[src/rtl/uart_tx.sv]
// 8N1 UART transmitter with a small byte FIFO on a valid/ready push interface.
// Each bit is held for CLKS_PER_BIT cycles; back-to-back frames have no idle gap.
module uart_tx #(
  parameter int unsigned CLKS_PER_BIT = 868,
  parameter int unsigned FIFO_DEPTH   = 4
) (
  input  logic                          clk,
  input  logic                          reset,
  input  logic                          tx_valid,
  input  logic [7:0]                    tx_data,
  output logic                          tx_ready,
  output logic                          io_tx,
  output logic                          busy,
  output logic [$clog2(FIFO_DEPTH):0]   fifo_count
);

  localparam int unsigned AW = $clog2(FIFO_DEPTH);
  localparam int unsigned CW = (CLKS_PER_BIT > 1) ? $clog2(CLKS_PER_BIT) : 1;
  localparam logic [CW-1:0] BIT_LAST = CW'(CLKS_PER_BIT - 1);
  localparam logic [AW:0]   FULL     = (AW+1)'(FIFO_DEPTH);

  typedef enum logic [1:0] {
    IDLE,
    START,
    DATA,
    STOP
  } state_e;

  state_e          state_q;
  logic [CW-1:0]   bit_cnt_q;
  logic [2:0]      idx_q;
  logic [7:0]      shift_q;
  logic            tx_q;

  logic [7:0]      mem_q [FIFO_DEPTH];
  logic [AW-1:0]   wr_ptr_q;
  logic [AW-1:0]   rd_ptr_q;
  logic [AW:0]     count_q;
  logic [AW:0]     count_d;

  logic            push;
  logic            pop;
  logic            bit_done;
  logic            fifo_empty;

  assign fifo_empty = (count_q == '0);
  assign bit_done   = (bit_cnt_q == BIT_LAST);
  assign tx_ready   = (count_q != FULL);
  assign push       = tx_valid && tx_ready;
  // Pop in IDLE, or on the final stop-bit cycle so the next start bit follows with no gap.
  assign pop        = !fifo_empty && ((state_q == IDLE) || ((state_q == STOP) && bit_done));

  always_comb begin
    count_d = count_q;
    unique case ({push, pop})
      2'b10:   count_d = count_q + (AW+1)'(1);
      2'b01:   count_d = count_q - (AW+1)'(1);
      default: count_d = count_q;
    endcase
  end

  always_ff @(posedge clk) begin
    if (push) begin
      mem_q[wr_ptr_q] <= tx_data;
    end
  end

  always_ff @(posedge clk) begin
    if (reset) begin
      wr_ptr_q <= '0;
      rd_ptr_q <= '0;
      count_q  <= '0;
    end else begin
      if (push) begin
        wr_ptr_q <= wr_ptr_q + AW'(1);
      end
      if (pop) begin
        rd_ptr_q <= rd_ptr_q + AW'(1);
      end
      count_q <= count_d;
    end
  end

  always_ff @(posedge clk) begin
    if (reset) begin
      state_q   <= IDLE;
      bit_cnt_q <= '0;
      idx_q     <= '0;
      shift_q   <= '0;
      tx_q      <= 1'b1;
    end else begin
      unique case (state_q)
        IDLE: begin
          tx_q      <= 1'b1;
          bit_cnt_q <= '0;
          idx_q     <= '0;
          if (pop) begin
            shift_q <= mem_q[rd_ptr_q];
            state_q <= START;
            tx_q    <= 1'b0;
          end
        end
        START: begin
          if (bit_done) begin
            bit_cnt_q <= '0;
            idx_q     <= '0;
            state_q   <= DATA;
            tx_q      <= shift_q[0];
          end else begin
            bit_cnt_q <= bit_cnt_q + CW'(1);
          end
        end
        DATA: begin
          if (bit_done) begin
            bit_cnt_q <= '0;
            if (idx_q == 3'd7) begin
              state_q <= STOP;
              tx_q    <= 1'b1;
            end else begin
              idx_q <= idx_q + 3'd1;
              tx_q  <= shift_q[idx_q + 3'd1];
            end
          end else begin
            bit_cnt_q <= bit_cnt_q + CW'(1);
          end
        end
        STOP: begin
          if (bit_done) begin
            bit_cnt_q <= '0;
            idx_q     <= '0;
            if (pop) begin
              shift_q <= mem_q[rd_ptr_q];
              state_q <= START;
              tx_q    <= 1'b0;
            end else begin
              state_q <= IDLE;
              tx_q    <= 1'b1;
            end
          end else begin
            bit_cnt_q <= bit_cnt_q + CW'(1);
          end
        end
        default: begin
          state_q <= IDLE;
          tx_q    <= 1'b1;
        end
      endcase
    end
  end

  assign io_tx      = tx_q;
  assign busy       = (state_q != IDLE) || !fifo_empty;
  assign fifo_count = count_q;

endmodule

[config.mk]
export PLATFORM = ihp-sg13g2
export DESIGN_NAME = uart_tx
export DESIGN_NICKNAME = d
export VERILOG_FILES = /design/src/rtl/uart_tx.sv
export SDC_FILE = /design/constraint.sdc
export NUM_CORES = 1
export LEC_CHECK = 0
export ABC_AREA = 1
export BUFFER_PORTS_ARGS = -buffer_cell sg13g2_buf_4
export CORE_ASPECT_RATIO = 0.75
export CORE_MARGIN = 17
export CORE_UTILIZATION = 45
export CTS_BUF_LIST = sg13g2_buf_8
export DETAILED_ROUTE_END_ITERATION = 7
export GPL_ROUTABILITY_DRIVEN = 0
export GPL_TIMING_DRIVEN = 0
export PLACE_DENSITY = 0.7
export SLEW_MARGIN = 10
export SYNTH_ARGS = -nofsm -noshare
export SYNTH_HDL_FRONTEND = slang
export SYNTH_SLANG_ARGS = --single-unit
[constraint.sdc]
create_clock -name clk -period 1.3 [get_ports clk]
set_input_delay 0.13 -clock clk [delete_from_list [all_inputs] [get_ports clk]]
set_output_delay 0.13 -clock clk [all_outputs]
set_load 0.03 [all_outputs]
==> metrics.cfg, run 1 <==
[yosys]
synth.top_cell.area_share_pct = 55.26
synth_cells = 357
post_synth_and_or_nand_nor_area_fraction_pct = 21.54
synth-main-ff-cell = sg13g2_dfrbpq_1
post-synth-top-area-cell = sg13g2_dfrbpq_1
compound_gate_fraction_of_synth_area_pct = 12.65
synth_mux_area_share_pct = 2.519
yosys.area_share.xor_xnor_pct = 0.5038
dominant_combinational_cell_family_by_area_after_synthesis = simple AND/OR/NAND/NOR gates
largest_cells_by_area_after_synthesis = sg13g2_dfrbpq_1 (55%), sg13g2_o21ai_1 (7.1%), sg13g2_nand2_1 (6.8%), sg13g2_inv_1 (3.9%), sg13g2_a21oi_1 (3.6%)
seq_area_frac_synth_pct = 55.26
synth_area_per_cell_um2 = 16.14
syn_area_um2 = 5763
postSynthRegisterBits = 65
synth.lib_cells_used.distinct = 28
ys_warn_count = 1

[clocking]
source_to_sink_clock_delay_at_the_later_pin_of_the_worst_skew_pair_ns = 0.22
cts-htree-levels = 4
cts_hold_buf = 0
tritoncts_num_sinks = 65
clk_pin_slew_ns = 0.03
cts-root-to-sink-buffers = 2
clock_buffer_count_from_cts = 17
cts-root-buf = sg13g2_buf_8
cts_tree = built

[sta]
worst_slew_pin_slew_ns = 0.2289
maxSlewViolCount = 0
final.setup_skew_ns = 0.004130
setup_viol_count_final = 0
worst_relative_slew_slack_pct = 90.87
fmax_ghz = 0.8336
timing.final.hold_violations = 0
min_period_ns = 1.200
period_share_pct = 92.28
fanout_violations = 1

[cells_and_area]
area_growth_syn_to_layout_pct = 23.61
layout.filler_cells = 676
final_util_pct = 57.95
ratio_of_cells_with_drive_above_1_in_the_final_layout_pct = 15.54
n_antenna_cell = 0
nets = 487

[run]
max_cap_viol_count = 0

[drt]
detail-route-antenna-nets = 0
vias_per_cell = 5.188
drt_first_pass_iters = 4
wl_per_cell_um = 18.60
drc = 0
drt_wl_total_um = 9094
detailroute.via_count = 2537
number_of_drc_violations_after_detailed_routing_iteration_0 = 155

[die]
tap_cells = 0
floorplan.initialDensity_pct = 46.88
design.die.area_um2 = 21740
top_level_ports = 17
core_area_um2 = 12290
die_height_um = 132
placementRows = 25
die_w_um = 164.7

[grt]
grt_pass1_vias = 2638
grt_antenna_before_repair = 0
grt_first_pass_wirelength_um = 15060
largest_net_degree_at_the_start_of_global_routing = 17
global_route_usage_over_all_layers_pct = 6.137
grt_overflow_total = 0

[setup_path]
worst_ep_arrival_time_ns = 1.28
critical_path_buf_inv_count = 2
critPathMaxStageDelay_ns = 0.21
cell_with_the_biggest_individual_delay_on_the_critical_path = sg13g2_dfrbpq_2
timing.critical_path.required_ns = 1.38
r2r_start = fifo_count[0]
kind_of_cell_with_the_highest_combined_delay_on_the_critical_path = simple AND/OR/NAND/NOR gates
setup.worst_path.start_class = flip-flop
rr_worst_depth = 8
critical_path.endpoint_type = flip-flop
path_max_fanout = 8
rr_endpoint = mem_q[1][6]
timing.critical_path.cells = nor2_2 > nand2_1 > nand2_2 > nor2_2 > nand2_2 > buf_2 > buf_2 > o21ai_1
regToRegSetupSlack_ns = 0.10
worst-setup-path-type = flip-flop to flip-flop

[hold_path]
worst_min_delay_path_category = input port to flip-flop
timing.hold.worst_endpoint = bit_cnt_q[0]
hold_path_startpoint = reset
holdPathStages = 4

[place]
place.port_buffers = 16
final_hpwl_from_detailed_placement_um = 6827

[power_and_ir_drop]
leakage_nw = 357.4
powerDensity_nw_per_um2 = 1044
vdd_ir_drop_max_v = 0.01159
report.power.total_w = 0.007437

[run_status]
run_status = complete, but fails checks
violations = max-fanout violations

## layout make-up
cell class | count | area (µm²) | share of cell area [%]
flip-flops and latches | 65 | 3188 | 44.75
multi-input cells | 233 | 2152 | 30.21
clock inverters | 15 | 81.65 | 1.146
clock buffers | 17 | 401.0 | 5.629
repair buffers | 37 | 402.8 | 5.655
tie cells | 65 | 471.7 | 6.623
plain buffers | 12 | 168.7 | 2.369
inverters | 45 | 257.6 | 3.617
## flip-flops by register name (all words and copies together) (netlist names), named ones only
register	cells
io_tx	1
shift_q	8
fifo_count	3
mem_q	32
wr_ptr_q	2
bit_cnt_q	10
rd_ptr_q	2
state_q	2
idx_q	3
## worst register-to-register path: stages, from the launching register on
cell and delay (ns):
sg13g2_dfrbpq_2 0.21, sg13g2_nor2_2 0.06, sg13g2_nand2_1 0.06, sg13g2_nand2_2 0.09, sg13g2_nor2_2 0.12, sg13g2_nand2_2 0.14
sg13g2_buf_2 0.13, sg13g2_buf_2 0.13, sg13g2_o21ai_1 0.12
## metal layers
layer	track usage, %	routed length (µm)	part of all wire [%]	vias to the layer above
Metal1	-	-	-	1418
Metal2	14.09	4622	51	1073
Metal3	10.76	4257	47	46
Metal4	0	215	2.4	0
Metal5	0	0	0	-
## timing repair
item / CTS / global route
pin swaps: 1 / 7
setup buffers: 1 / 9
endpoints found under the setup margin: 34 / 30
gates resized for setup: 8 / 6
## where the power goes
group,internal (W),total [W],switching (W)
Clock,0.000984,0.00157,0.000588
Sequential,0.00370,0.00400,0.000298
Combinational,0.000859,0.00187,0.00101
## cell families (layout without fill, tap and decap cells)
| family | Yosys count | count (layout) |
|---|---|---|
| buf+inv | 58 | 126 |
| other cells | 1 | 65 |
| simple gates | 145 | 145 |
| compound gates | 78 | 78 |
| mux | 8 | 8 |
| flops | 65 | 65 |
| xor+xnor | 2 | 2 |
## worst max path at each step
stage                       start  slack [ns]  cells past startpoint            end
floorplan           fifo_count[0]        0.12                      8    mem_q[0][0]
global placement    fifo_count[0]        0.13                      7    mem_q[3][2]
detailed placement  fifo_count[0]       -0.08                      9    mem_q[2][2]
CTS                 fifo_count[0]       0.002                      8    mem_q[3][2]
global route         bit_cnt_q[7]      -0.009                     11  fifo_count[1]
finish              fifo_count[0]        0.10                      8    mem_q[1][6]
## cell usage in the layout, fill, tap and decap left out, drive strengths merged
cell	instances
nor4	2
nand2	62
nand2b	10
and3	1
o21ai	45
mux2	8
dfrbpq	65
tiehi	65
inv	60
nand4	1
nor3	21
xnor2	2
nor2	28
a221oi	1
nor2b	5
nand3	14
a22oi	9
buf	66
a21oi	23
and2	1
## cell usage after synthesis, types with 3 or more instances
| library cell | number |
|---|---|
| sg13g2_buf_2 | 6 |
| sg13g2_nor3_1 | 20 |
| sg13g2_nand3_1 | 14 |
| sg13g2_nor2_1 | 23 |
| sg13g2_buf_8 | 4 |
| sg13g2_o21ai_1 | 45 |
| sg13g2_dfrbpq_1 | 65 |
| sg13g2_nand2_2 | 8 |
| sg13g2_nor2b_1 | 4 |
| sg13g2_inv_2 | 3 |
| sg13g2_buf_1 | 3 |
| sg13g2_nand2_1 | 54 |
| sg13g2_nor2_2 | 5 |
| sg13g2_mux2_1 | 8 |
| sg13g2_a21oi_1 | 23 |
| sg13g2_nand2b_1 | 10 |
| sg13g2_inv_1 | 41 |
| sg13g2_a22oi_1 | 9 |
## metrics by stage
stage,instance area (µm²),setup slack (ns),setup TNS (ns),cells,hold slack (ns)
after floorplan,6227,0.1235,0,421,0.2575
after global placement,6459,0.1339,0,437,0.2729
after detailed placement,6539,-0.08348,-1.005,448,0.2741
after CTS,7045,0.002474,0,481,0.1257
after global routing,7123,-0.008980,-0.008980,489,0.1199
final,7123,0.1003,0,489,0.1313
(Power assumes the default switching activity.)
==> run 2: changes to the inputs <==
--- a/config.mk
+++ b/config.mk
@@ -6,15 +6,17 @@
 export NUM_CORES = 1
 export LEC_CHECK = 0
 export ABC_AREA = 1
+export ABC_CLOCK_PERIOD_IN_PS = 1300
 export BUFFER_PORTS_ARGS = -buffer_cell sg13g2_buf_4
 export CORE_ASPECT_RATIO = 0.75
 export CORE_MARGIN = 17
-export CORE_UTILIZATION = 45
+export CORE_UTILIZATION = 38
 export CTS_BUF_LIST = sg13g2_buf_8
 export DETAILED_ROUTE_END_ITERATION = 7
 export GPL_ROUTABILITY_DRIVEN = 0
 export GPL_TIMING_DRIVEN = 0
-export PLACE_DENSITY = 0.7
+export PLACE_DENSITY = 0.61
+export RECOVER_POWER = 50
 export SLEW_MARGIN = 10
 export SYNTH_ARGS = -nofsm -noshare
 export SYNTH_HDL_FRONTEND = slang
==> metrics.cfg, run 2 (synthesis results as in run 1) <==
[run_status]
run_status = complete, but fails checks
violations = max-fanout violations

[grt]
largest_net_degree_at_the_start_of_global_routing = 17  ; unchanged
grt_antenna_before_repair = 0  ; unchanged
grt_overflow_total = 0  ; unchanged
grt.busiest_layer = Metal2
grtUsagemetal4_pct = 0  ; unchanged
global_route_usage_over_all_layers_pct = 5.731  ; -0.41 points
grtUsagemetal2_pct = 12.75  ; -1.3 points
grt_pass1_vias = 2670  ; +1.2%
grt.metal3_usage_pct = 10.40  ; -0.36 points
grt_first_pass_wirelength_um = 15930  ; +5.7%

[drt]
wl_per_cell_um = 20.31  ; +9.2%
drt_first_pass_iters = 6  ; +2
drc = 0  ; unchanged
drt_wl_total_um = 9912  ; +9.0%
number_of_drc_violations_after_detailed_routing_iteration_0 = 173  ; +12%
detail-route-antenna-nets = 0  ; unchanged
vias_per_cell = 5.213  ; +0.48%
detailroute.via_count = 2544  ; +0.28%

[place]
dpl-instance-area_um2 = 6539  ; unchanged
place.port_buffers = 16  ; unchanged
final_hpwl_from_detailed_placement_um = 7201  ; +5.5%

[cells_and_area]
n_antenna_cell = 0  ; unchanged
largest_reg_flops = 32  ; unchanged
largest_reg_by_ff_count = mem_q
final_util_pct = 49.13  ; -8.8 points
final_design_area_no_fill_um2 = 7100  ; -0.33%
nets = 486  ; -0.21%
layout.cells.most_common = sg13g2_tiehi
mostFrequentLayoutCells = sg13g2_tiehi (65), sg13g2_dfrbpq_1 (62), sg13g2_inv_1 (55), sg13g2_nand2_1 (53), sg13g2_o21ai_1 (45)
layout.filler_cells = 870  ; +29%
largest_registers = mem_q x32, bit_cnt_q x10, shift_q x8
ratio_of_cells_with_drive_above_1_in_the_final_layout_pct = 14.75  ; -0.79 points
area_growth_syn_to_layout_pct = 23.21

[sta]
fanout_violations = 1  ; unchanged
final.setup_skew_ns = 0.005132  ; +0.001002 ns
totalNegativeSetupSlack_ns = 0  ; unchanged
period_share_pct = 92.07  ; -0.22 points
maxSlewViolCount = 0  ; unchanged
min_period_ns = 1.197  ; -0.002812 ns
worst_slew_pin_slew_ns = 0.2413  ; +0.01246 ns
fmax_ghz = 0.8355  ; +0.23%
worst_relative_slew_slack_pct = 90.38  ; -0.50 points
setup_viol_count_final = 0  ; unchanged
timing.hold.ws_ns = 0.1402  ; +0.008923 ns
timing.final.hold_violations = 0  ; unchanged

[power_and_ir_drop]
seq_power_share_pct = 53.4  ; -0.3 points
leakage_nw = 488.5  ; +37%
power.share.combinational_pct = 25.1  ; about the same
switching_share_pct = 26.07  ; +0.56 points
clock_share_of_power_pct = 21.4  ; +0.3 points
powerDensity_nw_per_um2 = 1054  ; +0.98%
vdd_ir_drop_max_v = 0.02866  ; +150%
internal_power_w = 0.005534  ; -0.11%
power.switching_w = 0.001951  ; +2.9%

[die]
floorplan.initialDensity_pct = 39.87  ; -7.0 points
core_area_um2 = 14450  ; +18%
die_height_um = 140.6  ; +6.5%
tap_cells = 0  ; unchanged
die_w_um = 176.2  ; +7.0%
placementRows = 27  ; +8.0%
design.die.area_um2 = 24780  ; +14%
top_level_ports = 17  ; unchanged

[setup_path]
setup.worst_path.start_class = flip-flop
path_max_fanout = 8  ; unchanged
critical_path.endpoint_type = flip-flop
worst-setup-path-type = flip-flop to flip-flop
timing.critical_path.required_ns = 1.40  ; +0.02 ns
worst_ep_arrival_time_ns = 1.30  ; +0.02 ns

[clocking]
cts_tree = built
cts_hold_buf = 0  ; unchanged
clock_buffer_count_from_cts = 17  ; unchanged
cts-htree-levels = 4  ; unchanged
tritoncts_num_sinks = 65  ; unchanged
cts-root-buf = sg13g2_buf_8
cts-root-to-sink-buffers = 2  ; unchanged
clk_pin_slew_ns = 0.03  ; about the same
source_to_sink_clock_delay_at_the_later_pin_of_the_worst_skew_pair_ns = 0.22  ; about the same

[run]
max_cap_viol_count = 0  ; unchanged

[hold_path]
worst_min_delay_path_category = input port to flip-flop

run 2: cell types whose count changed in the layout (fill, tap and decap cells not counted):
cell,change
sg13g2_buf_4,-4
sg13g2_dfrbpq_1,-1
sg13g2_nand2_2,+1
sg13g2_buf_1,+3
sg13g2_buf_2,-1
sg13g2_dfrbpq_2,+1
sg13g2_nand2_1,-1
sg13g2_nor2_1,+2
sg13g2_nor2_2,-2
sg13g2_buf_8,+1
run 2: worst max-delay path, stage by stage, from the launching register on:
cell and delay [ns]:
sg13g2_dfrbpq_1 0.20, sg13g2_nand2_2 0.09, sg13g2_nor2_2 0.07, sg13g2_nand3_1 0.14, sg13g2_nand2_2 0.08, sg13g2_buf_8 0.08
sg13g2_buf_8 0.08, sg13g2_nand3_1 0.13, sg13g2_nand2_1 0.08, sg13g2_xnor2_1 0.09, sg13g2_nor2_1 0.04
run 2: path summary, 6_finish.rpt:
kind | start | end | slack (ns) | depth (start not counted)
worst max-delay path | bit_cnt_q[1] | fifo_count[0] | 0.10 | 10
worst min-delay path | tx_data[1] | mem_q[0][1] | 0.14 | 3
worst max register to register | bit_cnt_q[1] | fifo_count[0] | 0.10 | 10
worst min register to register | bit_cnt_q[0] | bit_cnt_q[0] | 0.27 | 1
run 2: timing repair:
action,4_1_cts,5_1_grt
resized for setup,7,9
endpoints found under the setup margin,43,43
pin swaps,4,4
setup buffers,2,7
run 2: cell type report:
cell class | count | area (µm²) | area share [%]
plain buffers | 12 | 168.7 | 2.377
inverters | 45 | 257.6 | 3.629
multi-input cells | 233 | 2148 | 30.26
repair buffers | 36 | 381.0 | 5.367
tie cells | 65 | 471.7 | 6.645
clock inverters | 15 | 81.65 | 1.150
flip-flops and latches | 65 | 3190 | 44.93
clock buffers | 17 | 401.0 | 5.648
run 2: power groups by stage:
stage | registers, W | logic [W] | clock network, W
after floorplan | 0.00394 | 0.00137 | 0
after global placement | 0.00398 | 0.00180 | 0
after detailed placement | 0.00399 | 0.00186 | 0
after CTS | 0.00397 | 0.00189 | 0.00163
after global routing | 0.00406 | 0.00211 | 0.00171
final | 0.00400 | 0.00188 | 0.00160
run 2: stage by stage:
step | worst slack, ns | power, W | cells
after floorplan | 0.1235 | 0.005312 | 421
after global placement | 0.1154 | 0.005775 | 437
after detailed placement | -0.1089 | 0.005856 | 448
after CTS | 0.002816 | 0.007490 | 482
after global routing | -0.002886 | 0.007891 | 488
final | 0.1031 | 0.007485 | 488
run 2: routing by layer:
metal,share of wire (%),routed length (µm),vias up
Metal2,51,5052,1095
Metal5,0,0,-
Metal3,48,4720,35
Metal1,-,-,1414
Metal4,1.4,139,0
==> run 3: changes to the inputs <==
--- a/config.mk
+++ b/config.mk
@@ -17,6 +17,7 @@
 export GPL_TIMING_DRIVEN = 0
 export PLACE_DENSITY = 0.61
 export RECOVER_POWER = 50
+export SETUP_SLACK_MARGIN = 0.2
 export SLEW_MARGIN = 10
 export SYNTH_ARGS = -nofsm -noshare
 export SYNTH_HDL_FRONTEND = slang
==> metrics.cfg, run 3 (synthesis results as in run 1) <==
[place]
dpl-instance-area_um2 = 6545  ; about the same
final_hpwl_from_detailed_placement_um = 7022  ; -2.5%
place.port_buffers = 16  ; unchanged

[drt]
drc = 0  ; unchanged
drt_first_pass_iters = 4  ; -2
wl_per_cell_um = 20.02  ; -1.4%
vias_per_cell = 5.301  ; +1.7%
detailroute.via_count = 2698  ; +6.1%
drt_wl_total_um = 10190  ; +2.8%
number_of_drc_violations_after_detailed_routing_iteration_0 = 132  ; -24%
detail-route-antenna-nets = 0  ; unchanged

[power_and_ir_drop]
seq_power_share_pct = 51.1  ; -2.3 points
vdd_ir_drop_max_v = 0.01309  ; -54%
power.switching_w = 0.002017  ; +3.4%
switching_share_pct = 26.00  ; -0.070 points
clock_share_of_power_pct = 20.6  ; -0.8 points
power.share.combinational_pct = 28.3  ; +3.2 points
powerDensity_nw_per_um2 = 1045  ; -0.93%
leakage_nw = 473.7  ; -3.0%
internal_power_w = 0.005740  ; +3.7%

[cells_and_area]
multi_input_comb_area_um2 = 2195  ; +2.2%
largest_registers = mem_q x32, bit_cnt_q x10, shift_q x8
mostFrequentLayoutCells = sg13g2_tiehi (65), sg13g2_dfrbpq_1 (60), sg13g2_nand2_1 (54), sg13g2_inv_1 (54), sg13g2_o21ai_1 (45)
area_growth_syn_to_layout_pct = 28.87
seqCellArea_um2 = 3193  ; +0.11%
layout.cells.most_common = sg13g2_tiehi
ratio_of_cells_with_drive_above_1_in_the_final_layout_pct = 16.70  ; +1.9 points
layout.filler_cells = 851  ; -2.2%
n_antenna_cell = 0  ; unchanged
final_design_area_no_fill_um2 = 7426  ; +4.6%
nets = 507  ; +4.3%
largest_reg_flops = 32  ; unchanged
largest_reg_by_ff_count = mem_q
final_util_pct = 51.39  ; +2.3 points

[clocking]
cts_tree = built
cts-root-buf = sg13g2_buf_8
tritoncts_num_sinks = 65  ; unchanged
source_to_sink_clock_delay_at_the_later_pin_of_the_worst_skew_pair_ns = 0.23  ; about the same
cts-root-to-sink-buffers = 2  ; unchanged
cts-htree-levels = 4  ; unchanged
clk_pin_slew_ns = 0.03  ; about the same
clock_buffer_count_from_cts = 17  ; unchanged

[setup_path]
timing.critical_path.required_ns = 1.40  ; about the same
critical_path.endpoint_type = flip-flop
critPathMaxStageDelay_ns = 0.19  ; about the same
r2r_start = bit_cnt_q[1]
path_max_fanout = 4  ; -4
worst-setup-path-type = flip-flop to flip-flop
cell_with_the_biggest_individual_delay_on_the_critical_path = sg13g2_dfrbpq_1
kind_of_cell_with_the_highest_combined_delay_on_the_critical_path = simple AND/OR/NAND/NOR gates
regToRegSetupSlack_ns = 0.15  ; +0.05 ns
critical_path_buf_inv_count = 1  ; -1
rr_endpoint = fifo_count[0]
setup.worst_path.start_class = flip-flop
timing.critical_path.cells = nand2_2 > nor2_2 > nand3_1 > nand2_1 > nand2_1 > buf_8 > nand2_2 > nand2_1 > xnor2_1 > nor2_1
cp_common_cell = sg13g2_nand2_1
path_depth = 10  ; unchanged
rr_worst_depth = 10  ; unchanged
worst_ep_arrival_time_ns = 1.25  ; -0.05 ns

[die]
core_area_um2 = 14450  ; unchanged
design.die.area_um2 = 24780  ; unchanged
tap_cells = 0  ; unchanged
top_level_ports = 17  ; unchanged
die_w_um = 176.2  ; unchanged
placementRows = 27  ; unchanged
floorplan.initialDensity_pct = 39.87  ; unchanged
die_height_um = 140.6  ; unchanged

[sta]
final.setup_skew_ns = 0.003439  ; -0.001694 ns
worst_slew_pin_slew_ns = 0.1925  ; -0.04884 ns
fmax_ghz = 0.8688  ; +4.0%
timing.final.hold_violations = 0  ; unchanged
fanout_violations = 1  ; unchanged
setup_viol_count_final = 0  ; unchanged
worst_relative_slew_slack_pct = 92.32  ; +1.9 points
maxSlewViolCount = 0  ; unchanged
min_period_ns = 1.151  ; -0.04578 ns
period_share_pct = 88.54  ; -3.5 points
rsz0062_at_grt = yes

[grt]
grt_first_pass_wirelength_um = 15820  ; -0.68%
largest_net_degree_at_the_start_of_global_routing = 17  ; unchanged
global_route_usage_over_all_layers_pct = 5.647  ; -0.084 points
grt_overflow_total = 0  ; unchanged
grt_pass1_vias = 2723  ; +2.0%
grt_antenna_before_repair = 0  ; unchanged

[hold_path]
hold_path_startpoint = reset
holdPathStages = 4  ; +1
worst_min_delay_path_category = input port to flip-flop
timing.hold.worst_endpoint = bit_cnt_q[0]

[run_status]
run_status = complete, but fails checks
violations = max-fanout violations

[run]
max_cap_viol_count = 0  ; unchanged

[run 3: cell count changes in the layout (fill, tap and decap cells not counted), sizes merged]
cell,previous run,this run
buf,65,86
[run 3: layer usage]
metal,routed length (µm),global-route usage (%)
Metal5,5,0
Metal4,134,0
Metal3,4852,10.13
Metal2,5196,12.71
[run 3: tightest hold or removal path, delay by kind of cell]
kind | cells | cell delay [ns]
buffers and inverters | 2 | 0.11
AND/OR/NAND/NOR | 2 | 0.07
[run 3: power groups by stage]
stage	combinational (W)	clock (W)	sequential (W)
floorplan	0.00137	0	0.00395
CTS	0.00202	0.00162	0.00398
global route	0.00242	0.00171	0.00401
global placement	0.00180	0	0.00398
detailed placement	0.00187	0	0.00399
finish	0.00219	0.00160	0.00397
[run 3: area by class of cell]
cell class / count / share of cell area (%)
tie: 65 / 6.352
multi-input combinational: 233 / 29.56
clock buffer: 17 / 5.399
clock inverter: 15 / 1.099
buffer: 13 / 2.443
timing repair buffer: 56 / 8.600
inverter: 45 / 3.543
sequential: 65 / 43.00
[run 3: worst max-delay path by stage]
stage,startpoint,to,slack [ns]
after floorplan,fifo_count[1],mem_q[0][0],0.21
after global routing,bit_cnt_q[1],fifo_count[0],0.06
after global placement,fifo_count[1],mem_q[3][0],0.16
final,bit_cnt_q[1],fifo_count[0],0.15
after detailed placement,fifo_count[1],mem_q[2][4],-0.03
after CTS,bit_cnt_q[0],bit_cnt_q[9],0.19
[run 3: timing repair]
item	in CTS	in global routing
gates resized for setup	27	21
hold endpoints to repair	0	0
pin swaps	12	17
hold buffers	0	0
setup endpoints to repair	48	45
setup buffers	16	13
[run 3: per-stage QoR]
step | TNS (ns) | power, W | worst slack [ns] | hold WS, ns | std cells
2_1_floorplan | 0 | 0.005318 | 0.2113 | 0.2575 | 421
3_3_place_gp | 0 | 0.005782 | 0.1578 | 0.2713 | 437
3_5_place_dp | -0.1038 | 0.005859 | -0.02782 | 0.2749 | 448
4_1_cts | 0 | 0.007616 | 0.1899 | 0.1054 | 496
5_1_grt | 0 | 0.008146 | 0.06387 | 0.1190 | 509
6_report | 0 | 0.007757 | 0.1489 | 0.1155 | 509
